### config.mk
export PLATFORM = asap7
export DESIGN_NAME = uart_tx_frame
export DESIGN_NICKNAME = d
export VERILOG_FILES = /design/src/rtl/uart_tx_frame.sv
export SDC_FILE = /design/constraint.sdc
export NUM_CORES = 1
export LEC_CHECK = 0
export ABC_CLOCK_PERIOD_IN_PS = 390
export BUFFER_PORTS_ARGS = -buffer_cell BUFx4_ASAP7_75t_R
export CELL_PAD_IN_SITES_DETAIL_PLACEMENT = 2
export CELL_PAD_IN_SITES_GLOBAL_PLACEMENT = 2
export CORE_ASPECT_RATIO = 1.2
export CORE_MARGIN = 2
export CORE_UTILIZATION = 35
export CORNER = TC
export DETAILED_ROUTE_END_ITERATION = 12
export PLACE_DENSITY = 0.79
export REMOVE_ABC_BUFFERS = 1
export SLEW_MARGIN = 20
export SYNTH_ARGS = -nofsm -noshare
export SYNTH_HDL_FRONTEND = slang
export SYNTH_SLANG_ARGS = --single-unit
### constraint.sdc
# times in ps, capacitances in fF
create_clock -name CLK -period 390 [get_ports CLK]
set_input_delay 39 -clock CLK [delete_from_list [all_inputs] [get_ports CLK]]
set_output_delay 39 -clock CLK [all_outputs]
set_load 10 [all_outputs]
### src/rtl/uart_tx_frame.sv
// UART transmit framer: start, LSB-first data, optional parity, stop; PreScale clocks per bit.
// Optional second stop bit (Two_Stop input) when UART_TX_TWO_STOP_EN is defined.
module uart_tx_frame #(
    parameter int unsigned DATA_WIDTH = 8
) (
    input  logic                  CLK,
    input  logic                  RST,
    input  logic [DATA_WIDTH-1:0] P_DATA,
    input  logic                  Data_Valid,
    input  logic                  PAR_EN,
    input  logic                  PAR_TYP,
    input  logic [5:0]            PreScale,
`ifdef UART_TX_TWO_STOP_EN
    input  logic                  Two_Stop,
`endif
    output logic                  TX_OUT,
    output logic                  Busy
);

    localparam int unsigned IDX_W   = (DATA_WIDTH > 1) ? $clog2(DATA_WIDTH) : 1;
    localparam int unsigned PS_W    = 6;
    localparam logic [IDX_W-1:0] LAST_IDX = IDX_W'(DATA_WIDTH - 1);
    localparam logic [PS_W-1:0]  MIN_PS   = PS_W'(4);

    typedef enum logic [2:0] {
        IDLE   = 3'd0,
        START  = 3'd1,
        DATA   = 3'd2,
        PARITY = 3'd3,
        STOP   = 3'd4
    } state_t;

    state_t                state_q, state_d;
    logic [PS_W-1:0]       cnt_q, cnt_d;
    logic [IDX_W-1:0]      idx_q, idx_d;
    logic [DATA_WIDTH-1:0] data_q, data_d;
    logic                  par_en_q, par_en_d;
    logic                  par_typ_q, par_typ_d;
    logic [PS_W-1:0]       ps_q, ps_d;
    logic                  two_stop_q, two_stop_d;
    logic                  tx_q, tx_d;
    logic                  busy_q, busy_d;
    logic                  bit_end_c;
    logic                  two_stop_in_c;

`ifdef UART_TX_TWO_STOP_EN
    assign two_stop_in_c = Two_Stop;
`else
    assign two_stop_in_c = 1'b0;
`endif

    assign bit_end_c = (cnt_q == (ps_q - PS_W'(1)));
    assign TX_OUT    = tx_q;
    assign Busy      = busy_q;

    // State and datapath registers
    always_ff @(posedge CLK) begin
        if (RST) begin
            state_q    <= IDLE;
            cnt_q      <= '0;
            idx_q      <= '0;
            data_q     <= '0;
            par_en_q   <= 1'b0;
            par_typ_q  <= 1'b0;
            ps_q       <= '0;
            two_stop_q <= 1'b0;
            tx_q       <= 1'b1;
            busy_q     <= 1'b0;
        end else begin
            state_q    <= state_d;
            cnt_q      <= cnt_d;
            idx_q      <= idx_d;
            data_q     <= data_d;
            par_en_q   <= par_en_d;
            par_typ_q  <= par_typ_d;
            ps_q       <= ps_d;
            two_stop_q <= two_stop_d;
            tx_q       <= tx_d;
            busy_q     <= busy_d;
        end
    end

    // Next-state, bit counter and bit index
    always_comb begin
        state_d    = state_q;
        cnt_d      = cnt_q;
        idx_d      = idx_q;
        data_d     = data_q;
        par_en_d   = par_en_q;
        par_typ_d  = par_typ_q;
        ps_d       = ps_q;
        two_stop_d = two_stop_q;
        unique case (state_q)
            IDLE: begin
                if (Data_Valid) begin
                    state_d    = START;
                    cnt_d      = '0;
                    idx_d      = '0;
                    data_d     = P_DATA;
                    par_en_d   = PAR_EN;
                    par_typ_d  = PAR_TYP;
                    ps_d       = (PreScale < MIN_PS) ? MIN_PS : PreScale;
                    two_stop_d = two_stop_in_c;
                end
            end
            START: begin
                cnt_d = bit_end_c ? '0 : cnt_q + PS_W'(1);
                if (bit_end_c) begin
                    state_d = DATA;
                    idx_d   = '0;
                end
            end
            DATA: begin
                cnt_d = bit_end_c ? '0 : cnt_q + PS_W'(1);
                if (bit_end_c) begin
                    if (idx_q == LAST_IDX) begin
                        idx_d   = '0;
                        state_d = par_en_q ? PARITY : STOP;
                    end else begin
                        idx_d = idx_q + IDX_W'(1);
                    end
                end
            end
            PARITY: begin
                cnt_d = bit_end_c ? '0 : cnt_q + PS_W'(1);
                if (bit_end_c) begin
                    state_d = STOP;
                    idx_d   = '0;
                end
            end
            STOP: begin
                cnt_d = bit_end_c ? '0 : cnt_q + PS_W'(1);
                // idx counts stop bits so the two-stop option reuses the same counters
                if (bit_end_c) begin
                    if (two_stop_q && (idx_q == '0)) begin
                        idx_d = IDX_W'(1);
                    end else begin
                        idx_d   = '0;
                        state_d = IDLE;
                    end
                end
            end
            default: state_d = IDLE;
        endcase
    end

    // Registered line level and busy derived from the upcoming state
    always_comb begin
        tx_d   = 1'b1;
        busy_d = (state_d != IDLE);
        unique case (state_d)
            START:   tx_d = 1'b0;
            DATA:    tx_d = data_q[idx_d];
            PARITY:  tx_d = (^data_q) ^ par_typ_q;
            default: tx_d = 1'b1;
        endcase
    end

endmodule

==> results by group, run 1 <==
Worst setup path
  – Crit start category: flip-flop
  – Cell count along the critical path: 10
  – Longest individual stage delay on the worst path: 64 ps
  – Worst reg2reg path depth: 10
  – Worst Setup Path Type: flip-flop to flip-flop
  – Cell mode on critical path: OA211x2
  – Slowest cell on the critical path: DFFHQNx1
  – Worst EP required: 439 ps
  – Crit-path cells: XNOR2x1 > OR4x1 > OA211x2 > AOI211x1 > BUFx3 > NAND2x1 > OA22x2 > OA211x2 > OR5x1 > OA211x2
  – Crit end category: flip-flop
  – Crit path max fanout: 5
  – CP top delay family: compound AO/OA/AOI/OAI gates
  – Critical path buffer and inverter count: 1
  – CP Data Arrival Time: 439 ps

Clock tree
  – CTS Sinks: 30
  – CTS tree: done
  – CTS HTree Levels: 2
  – Clock Root Buffer: BUFx2
  – CTS clk-pin slew, worst paths: 34 ps
  – Hold buffers post-CTS: 0
  – CTS Buffer Depth: 2
  – Worst-skew pair later-pin latency: 53 ps
  – Num CTS Buffers: 5

Global route
  – Largest net degree at the start of global routing: 22
  – Tot GR Track Use: 4.53%
  – First-pass GRT wire length: 903 um
  – Vias in the first global route: 1,887
  – GR Overflow Total: 0

Synth
  – Syn avg cell area: approximately 0.13 um2
  – Synthesized instance count: 190
  – Synth area leader: DFFHQNx1
  – Netlist Area Pre-Place: 25.0 um2
  – Sequential fraction of the synthesis area: a little over a third
  – Area contributors post-synth: DFFHQNx1 (35%), OA211x2 (8.4%), XNOR2x2 (6.4%)
  – Yosys top cell area share: 35.0%
  – Most used DFF post-synth: DFFHQNx1
  – Synth Register Bits: 30
  – Async set-reset flop share out of synthesis: 0%
  – Most common cell in the netlist: DFFHQNx1
  – Synth unique cells: 29
  – Warnings from Yosys: 1
  – Post-synth top cells: DFFHQNx1 (30), INVx1 (19), OA211x2 (18)

STA
  – Max-slew violations: 0
  – RSZ-0062 raised after global routing: true
  – Hold Fails Final Rpt: 0
  – Peak Freq: 2570 MHz
  – Slew HR: 46.3%
  – Worst Tran Pin Value: 172 ps
  – Final Cycle Share: 99.9%
  – Setup violators final: 0
  – Layout Skew: 5.09 ps
  – Final min period: around 400 ps

Run
  – Number of max-cap violations: 0

Layout
  – Area delta synth->final: 24.0%
  – Final Instance Area: 31.0 um2
  – Post-Route Utilization: 45.7%
  – Layout Nets: between 200 and 300
  – Share of layout cells above drive strength 1: ~47%
  – Filler cells: 464
  – Ant diodes: 0

Detailed routing
  – DRT Wirelength: 555 um
  – Residual DRC: 0
  – Wire length per cell: between 1.5 and 2 um
  – Post-route ant nets: 0
  – Initial DRC count: 36
  – Via/cell ratio: 6.10
  – Via count: about 1,800
  – Iteration count of the initial detailed-routing pass: 3

Pwr
  – Total Power: 0.000219 W
  – Peak VDD IR: approximately 1300 uV
  – Pwr/cell area: 7060 nW/um2
  – Pleak: 27.4 nW

Worst hold path
  – Hold depth: 2
  – Hold crit path type: input pin to flip-flop

Floorplanning
  – Starting Density: 36.8%
  – Row count: 33
  – DIE AREA: 155 um2
  – Area of the core: 67.8 um2
  – IO Pins: 21
  – Die height: 13.3 um
  – Die width: 11.7 um

Outcome
  – Status: completed

Placed design
  – RD Place Congestion: approximately 0.56
  – Dpl hpwl: 436 um
  – I/O Buffers: 20
  – Post-DP Area: 29.9 um2
[report_power, final]
part	switching, W	internal, W
logic	0.0000253	0.0000358
clock network	0.0000347	0.0000198
registers	0.00000552	0.0000977
[registers in the layout, indices dropped and copies added, names as in the netlist]
name,flops
par_typ_q,1
par_en_q,1
cnt_q,6
idx_q,3
ps_q,6
state_q,3
TX_OUT,1
Busy,1
data_q,8
[worst reg2reg max path, stage delays in order (launching register included)]
cell      delay [ps]
DFFHQNx1          64
XNOR2x1           30
OR4x1             38
OA211x2           37
AOI211x1          32
BUFx3             30
NAND2x1            9
OA22x2            29
OA211x2           37
OR5x1             45
OA211x2           36
[path summary, 6_finish.rpt]
path              startpoint  endpoint  slack (ps)
setup / recovery     ps_q[3]    TX_OUT         0.5
hold / removal           RST   ps_q[2]           8
setup reg to reg     ps_q[3]    TX_OUT         0.5
hold reg to reg     cnt_q[4]  cnt_q[4]          77
[through the flow]
| step | hold slack, ps | setup WS (ps) | cells | TNS, ps |
|---|---|---|---|---|
| 6_report | 7.88 | 0.476 | 299 | 0 |
| 5_1_grt | 4.38 | -9.11 | 299 | -9.11 |
| 4_1_cts | 6.48 | 1.41 | 299 | 0 |
| 3_5_place_dp | 70.1 | -6.28 | 287 | -6.28 |
| 3_3_place_gp | 69.7 | -0.917 | 287 | -0.917 |
| 2_1_floorplan | 34.7 | -60.0 | 184 | -62.5 |
[cell usage in the layout (no fill, tap or decap), drive strengths merged]
cell type | Yosys | layout
BUF | 6 | 47
OAI21 | 7 | 7
AOI21 | 4 | 4
NOR3 | 1 | 1
OA211 | 18 | 18
AND2 | 8 | 8
AND3 | 13 | 13
XNOR2 | 11 | 11
AO32 | 1 | 1
XOR2 | 6 | 6
AND5 | 1 | 1
NOR2 | 9 | 9
OR5 | 1 | 1
NAND2 | 17 | 17
AND4 | 1 | 1
DFFHQN | 30 | 30
NAND3 | 1 | 1
OR2 | 5 | 5
OR3 | 9 | 9
OA22 | 1 | 1
AOI211 | 5 | 5
OA21 | 9 | 9
INV | 19 | 21
OR4 | 4 | 4
AO21 | 3 | 3
[per-layer routing]
layer | up-vias | wire length [um] | GRT usage, %
M6 | 0 | 0 | 0
M3 | 53 | 306 | 10.3
M1 | 741 | - | -
M4 | 22 | 31 | 1.89
M5 | 0 | 22 | 1.66
M2 | 1007 | 195 | 8.01
M7 | - | 0 | 0
[cell type report]
type                    instances  area [um2]  area share [%]
clock buffers                   6       0.481            1.55
clock inverters                 2       0.146           0.470
inverters                      19       0.831            2.68
multi-input cells             135        15.0            48.4
flip-flops and latches         30        8.75            28.2
well taps                      66        1.92            6.21
repair buffers                 41        3.88            12.5
[repair_timing]
item                                    CTS  global route
setup buffers                             4             0
pin swaps                                 5             3
endpoints found under the setup margin    1             1
resized for setup                         1             0
hold endpoints to repair                  0             0
cloned                                    0             0
[logic make-up (layout without fill, tap and decap cells)]
logic type / count (synthesis) / count (layout) / share of synthesized area (%)
AO/OA/AOI/OAI: 48 / 48 / 22.8
flip-flops: 30 / 30 / 35.0
XOR/XNOR: 17 / 17 / 11.0
AND/OR/NAND/NOR: 70 / 70 / 25.7
buffers and inverters: 25 / 68 / 5.48
(Power assumes the default switching activity.)
==> run 2, diff against run 1 <==
--- a/config.mk
+++ b/config.mk
@@ -7,7 +7,7 @@
 export LEC_CHECK = 0
 export ABC_CLOCK_PERIOD_IN_PS = 390
 export BUFFER_PORTS_ARGS = -buffer_cell BUFx4_ASAP7_75t_R
-export CELL_PAD_IN_SITES_DETAIL_PLACEMENT = 2
+export CELL_PAD_IN_SITES_DETAIL_PLACEMENT = 0
 export CELL_PAD_IN_SITES_GLOBAL_PLACEMENT = 2
 export CORE_ASPECT_RATIO = 1.2
 export CORE_MARGIN = 2
==> constraint.sdc (replaced) <==
# times in ps, capacitances in fF
create_clock -name CLK -period 390 [get_ports CLK]
set_input_delay 58.5 -clock CLK [delete_from_list [all_inputs] [get_ports CLK]]
set_output_delay 58.5 -clock CLK [all_outputs]
set_load 10 [all_outputs]
==> results by group, run 2 (synthesis results as in run 1) <==
Global route
  – Largest net degree at the start of global routing: 22
  – First-pass GRT wire length: 778 um
  – Tot GR Track Use: 3.81%
  – GR Overflow Total: 0
  – Vias in the first global route: 1,708

Layout
  – Most frequent cells in the layout: DFFHQNx1 (30), BUFx3 (22), BUFx4 (20), INVx1 (19), OA211x2 (18)
  – Top reg by flops: data_q
  – Ant diodes: 0
  – Max reg flops: 8
  – Area delta synth->final: 25.8%
  – Post-Route Utilization: 46.3%
  – Most common cell after layout, fill and taps aside: DFFHQNx1
  – Top flop regs: data_q: 8 flops, cnt_q: 6 flops, ps_q: 6 flops
  – Final Instance Area: 31.4 um2
  – Layout Nets: 254
  – Share of layout cells above drive strength 1: between 40% and 50%

STA
  – Worst Tran Pin Value: about 170 ps
  – Peak Freq: ~2600 MHz
  – Hold Fails Final Rpt: 0
  – Layout Skew: 5.17 ps
  – Max-slew violations: 0
  – Final Cycle Share: 100%
  – Final min period: 390 ps
  – Slew HR: 47.3%
  – Final WS setup: -0.0396 ps
  – Setup violators final: 1
  – RSZ-0062 raised after global routing: true

Worst setup path
  – Crit end category: flip-flop
  – Critical Path Start: ps_q[2]
  – Worst Setup Path Type: flip-flop to flip-flop
  – Reg-to-Reg Start: ps_q[2]
  – Crit start category: flip-flop
  – Crit path max fanout: 6
  – CP Data Arrival Time: around 440 ps
  – Worst EP required: 439 ps

Pwr
  – Total Power: approximately 0.00022 W
  – Net Sw Frac: 29.7%
  – Pwr/cell area: 6960 nW/um2
  – Peak VDD IR: 1310 uV
  – Pleak: 28.6 nW
  – Combinational share of power: 27.9%
  – Net Switching: 0.0000650 W
  – Internal: ~0.00015 W
  – Clk pwr share: 25.0%
  – Flop pwr share: 47.2%

Clock tree
  – CTS clk-pin slew, worst paths: 34 ps
  – Clock Root Buffer: BUFx2
  – CTS tree: done
  – CTS HTree Levels: 2
  – Hold buffers post-CTS: 0
  – CTS Sinks: 30
  – CTS Buffer Depth: 2
  – Num CTS Buffers: 5
  – Worst-skew pair later-pin latency: 52 ps

Outcome
  – Failing checks: setup timing
  – Status: finished, violations left

Placed design
  – I/O Buffers: 20
  – Post-DP Area: 29.9 um2
  – RD Place Congestion: 0.564
  – Dpl hpwl: between 300 and 400 um

Detailed routing
  – Iteration count of the initial detailed-routing pass: 3
  – Via/cell ratio: around 6.0
  – WL M2: between 150 and 200 um
  – M3 wire len: 252 um
  – WL M4: 27 um
  – DRT Wirelength: between 400 and 500 um
  – Uppermost layer routed: M5
  – Wire length per cell: 1.57 um
  – Residual DRC: 0
  – Post-route ant nets: 0
  – Via count: 1,807
  – Initial DRC count: 14

Floorplanning
  – Row count: 33
  – DIE AREA: roughly 160 um2
  – Die width: between 10 and 15 um
  – Area of the core: 67.8 um2
  – Die height: approximately 13 um
  – IO Pins: 21
  – Starting Density: 36.8%

Run
  – Number of max-cap violations: 0

Worst hold path
  – Hold Path Origin: RST
  – Hold crit path type: input pin to flip-flop
[run 2: stage by stage]
step                      hold slack [ps]  cells  setup slack [ps]  TNS [ps]
after floorplan                      54.2    184             -60.0     -62.5
after global placement               76.4    287            -0.917    -0.917
after detailed placement             77.7    287             -5.92     -5.92
after CTS                            27.7    299              1.07         0
after global routing                 26.0    302             -11.9     -14.9
final                                28.7    302           -0.0396   -0.0396
[run 2: what timing repair did]
action,4_1_cts,5_1_grt
setup buffers,4,3
cloned,0,0
pin swaps,12,4
setup endpoints to repair,1,2
resized for setup,1,1
[run 2: layout make-up]
class / instances / area [um2]
Inverter: 19 / 0.831
Clock buffer: 6 / 0.481
Sequential cell: 30 / 8.75
Clock inverter: 2 / 0.146
Timing Repair Buffer: 44 / 4.26
Fill cell: 355 / 36.4
Multi-Input combinational cell: 135 / 15.0
Tap cell: 66 / 1.92
[run 2: routing by layer]
| metal | up-vias | track usage [%] |
|---|---|---|
| M7 | - | 0 |
| M4 | 19 | 1.58 |
| M2 | 988 | 7.37 |
| M1 | 747 | - |
| M5 | 0 | 1.22 |
| M6 | 0 | 0 |
| M3 | 53 | 8.23 |
[run 2: path summary, 6_finish.rpt]
| check | to | slack [ps] | cells after the start |
|---|---|---|---|
| setup / recovery | TX_OUT | -0.04 | 10 |
| hold / removal | ps_q[2] | 29 | 2 |
| setup reg to reg | TX_OUT | -0.04 | 10 |
| hold reg to reg | cnt_q[4] | 76 | 2 |
[run 2: critical path, cell delays in order (launching register included)]
cell and delay [ps]:
DFFHQNx1 77, INVx1 16, OR4x1 38, OA211x2 37, AOI211x1 36, BUFx3 30, NAND2x1 8, OA22x2 28
OA211x2 37, OR5x1 41, OA211x2 38
[run 2: power by group through the flow]
stage	Sequential [W]	Clock [W]	Combinational, W
6_report	0.000103	0.0000546	0.0000609
5_1_grt	0.000104	0.0000574	0.0000635
4_1_cts	0.000103	0.0000552	0.0000610
3_5_place_dp	0.000107	0	0.0000596
3_3_place_gp	0.000107	0	0.0000594
2_1_floorplan	0.000107	0	0.0000439
==> run 3, diff against run 2 <==
--- a/config.mk
+++ b/config.mk
@@ -5,7 +5,7 @@
 export SDC_FILE = /design/constraint.sdc
 export NUM_CORES = 1
 export LEC_CHECK = 0
-export ABC_CLOCK_PERIOD_IN_PS = 390
+export ABC_CLOCK_PERIOD_IN_PS = 350
 export BUFFER_PORTS_ARGS = -buffer_cell BUFx4_ASAP7_75t_R
 export CELL_PAD_IN_SITES_DETAIL_PLACEMENT = 0
 export CELL_PAD_IN_SITES_GLOBAL_PLACEMENT = 2
==> constraint.sdc (replaced) <==
# times in ps, capacitances in fF
create_clock -name CLK -period 350 [get_ports CLK]
set_input_delay 52.5 -clock CLK [delete_from_list [all_inputs] [get_ports CLK]]
set_output_delay 52.5 -clock CLK [all_outputs]
set_load 10 [all_outputs]
==> results by group, run 3 (synthesis results as in run 1) <==
Layout
  – Top reg by flops: data_q
  – Post-Route Utilization: 47.2%
  – Filler cells: 367
  – Most common cell after layout, fill and taps aside: DFFHQNx1
  – Max reg flops: 8
  – Multi-input gate area: roughly 15 um2
  – Layout Nets: roughly 260
  – Most frequent cells in the layout: DFFHQNx1 (30), BUFx3 (24), BUFx4 (20), INVx1 (18), OA211x2 (18)
  – Storage element area: 8.75 um2
  – Share of layout cells above drive strength 1: 49.2%
  – Top flop regs: data_q: 8 flops, cnt_q: 6 flops, ps_q: 6 flops
  – Area delta synth->final: 28.2%
  – Ant diodes: 0

Worst hold path
  – Hold Path Origin: RST
  – Hold crit path type: input pin to flip-flop

Global route
  – Vias in the first global route: 1,845
  – Largest net degree at the start of global routing: 25
  – Tot GR Track Use: 4.04%
  – First-pass GRT wire length: around 820 um
  – GR Overflow Total: 0

Pwr
  – Pleak: approximately 30 nW
  – Net Sw Frac: 29.4%
  – Combinational share of power: 28.4%
  – Flop pwr share: 47.1%
  – Peak VDD IR: 1710 uV
  – Net Switching: 0.0000716 W
  – Internal: 0.000172 W
  – Clk pwr share: 24.5%
  – Total Power: 0.000243 W
  – Pwr/cell area: 7600 nW/um2

Detailed routing
  – Wire length per cell: around 1.6 um
  – DRT Wirelength: 493 um
  – Via count: 1,810
  – Residual DRC: 0
  – Iteration count of the initial detailed-routing pass: 3
  – Post-route ant nets: 0
  – Via/cell ratio: 5.92
  – Initial DRC count: 15

Floorplanning
  – Die height: 13.3 um
  – DIE AREA: 155 um2
  – IO Pins: 21
  – Area of the core: 67.8 um2
  – Row count: 33
  – Die width: 11.7 um
  – Starting Density: 36.8%

STA
  – Worst Tran Pin Value: approximately 110 ps
  – Final Cycle Share: 109%
  – Final min period: 383 ps
  – Slew HR: 65.6%
  – Final WS setup: -32.6 ps
  – Peak Freq: between 2000 and 3000 MHz
  – Layout Skew: 5.16 ps
  – Hold Fails Final Rpt: 0
  – Max-slew violations: 0
  – RSZ-0062 raised after global routing: true
  – Setup violators final: 2

Clock tree
  – Num CTS Buffers: 5
  – CTS Sinks: 30
  – Worst-skew pair later-pin latency: 52 ps
  – CTS Buffer Depth: 2
  – CTS tree: done
  – CTS clk-pin slew, worst paths: about 33 ps
  – Clock Root Buffer: BUFx2
  – CTS HTree Levels: 2

Worst setup path
  – Worst EP required: 397 ps
  – R2r setup slk: -33 ps
  – R2R Path End: TX_OUT
  – Crit start category: flip-flop
  – Crit end category: flip-flop
  – Worst reg2reg path depth: 11
  – Critical Path Start: ps_q[1]
  – CP Data Arrival Time: 430 ps
  – Reg-to-Reg Start: ps_q[1]
  – Crit path max fanout: 6
  – Critical Path End: TX_OUT
  – Cell mode on critical path: OA211x2
  – Slowest cell on the critical path: DFFHQNx1
  – Longest individual stage delay on the worst path: 70 ps
  – Worst Setup Path Type: flip-flop to flip-flop
  – Crit-path cells: AND2x2 > XNOR2x2 > OA211x2 > AOI211x1 > BUFx6f > OA211x2 > NOR2x1 > BUFx3 > AOI211x1 > OR5x1 > OA211x2

Placed design
  – I/O Buffers: 20
  – Dpl hpwl: between 300 and 400 um
  – RD Place Congestion: 0.564
  – Pre-CTS setup slack: -30.5 ps

Outcome
  – Status: finished, violations left
  – Failing checks: setup timing

Run
  – Number of max-cap violations: 0
## run 3: cell types whose count changed in the layout (fill, tap and decap cells not counted)
| cell | before | now |
|---|---|---|
| BUFx3 | 22 | 24 |
| BUFx6f | 2 | 4 |
| AND2x2 | 7 | 8 |
| AND2x4 | 1 | 0 |
| AND5x1 | 1 | 0 |
| AND5x2 | 0 | 1 |
| INVx1 | 19 | 18 |
| INVx2 | 0 | 1 |
## run 3: worst min-delay path by stage
stage / endpoint / depth (start not counted)
floorplan: ps_q[2] / 1
global placement: cnt_q[4] / 2
detailed placement: cnt_q[4] / 2
CTS: ps_q[2] / 2
global route: ps_q[2] / 2
finish: ps_q[2] / 2
## run 3: timing repair
item	in CTS	in global routing
resized for setup	3	1
setup buffers	5	1
pin swaps	13	5
hold buffers	0	0
setup endpoints to repair	3	4
## run 3: metal layers
metal / GRT usage (%) / wire length, um / vias to the layer above
M7: 0 / 0 / -
M3: 9.13 / 272 / 54
M4: 1.60 / 27 / 19
M6: 0 / 0 / 0
M1: - / - / 754
M2: 7.23 / 170 / 983
M5: 1.50 / 21 / 0
## run 3: final cells by class
class / instances / share of cell area, %
clock buffers: 6 / 1.50
clock inverters: 2 / 0.455
inverters: 19 / 2.64
multi-input cells: 135 / 47.3
flip-flops and latches: 30 / 27.3
well taps: 66 / 6.01
repair buffers: 48 / 14.7
## run 3: power by group through the flow
stage / clock network (W) / logic (W) / registers (W)
2_1_floorplan: 0 / 0.0000489 / 0.000119
3_3_place_gp: 0 / 0.0000665 / 0.000119
3_5_place_dp: 0 / 0.0000669 / 0.000119
4_1_cts: 0.0000612 / 0.0000690 / 0.000115
5_1_grt: 0.0000641 / 0.0000723 / 0.000115
6_report: 0.0000595 / 0.0000691 / 0.000115
## run 3: critical path, delay by kind of cell (launching register included)
family	cells	cell delay, ps
buffers and inverters	2	48
xor gates and xnor gates	1	29
and+or+nand+nor	3	97
AOI/OAI and AO/OA	5	132
DFF	1	70
## run 3: metrics by stage
step	TNS, ps	area (um2)	hold WS (ps)	instances
2_1_floorplan	-188	24.5	48.2	184
3_3_place_gp	-43.5	30.5	76.4	293
6_report	-47.8	32.0	23.5	306
4_1_cts	-71.2	32.1	20.5	306
3_5_place_dp	-49.8	30.5	77.7	293
5_1_grt	-85.4	32.0	19.4	306
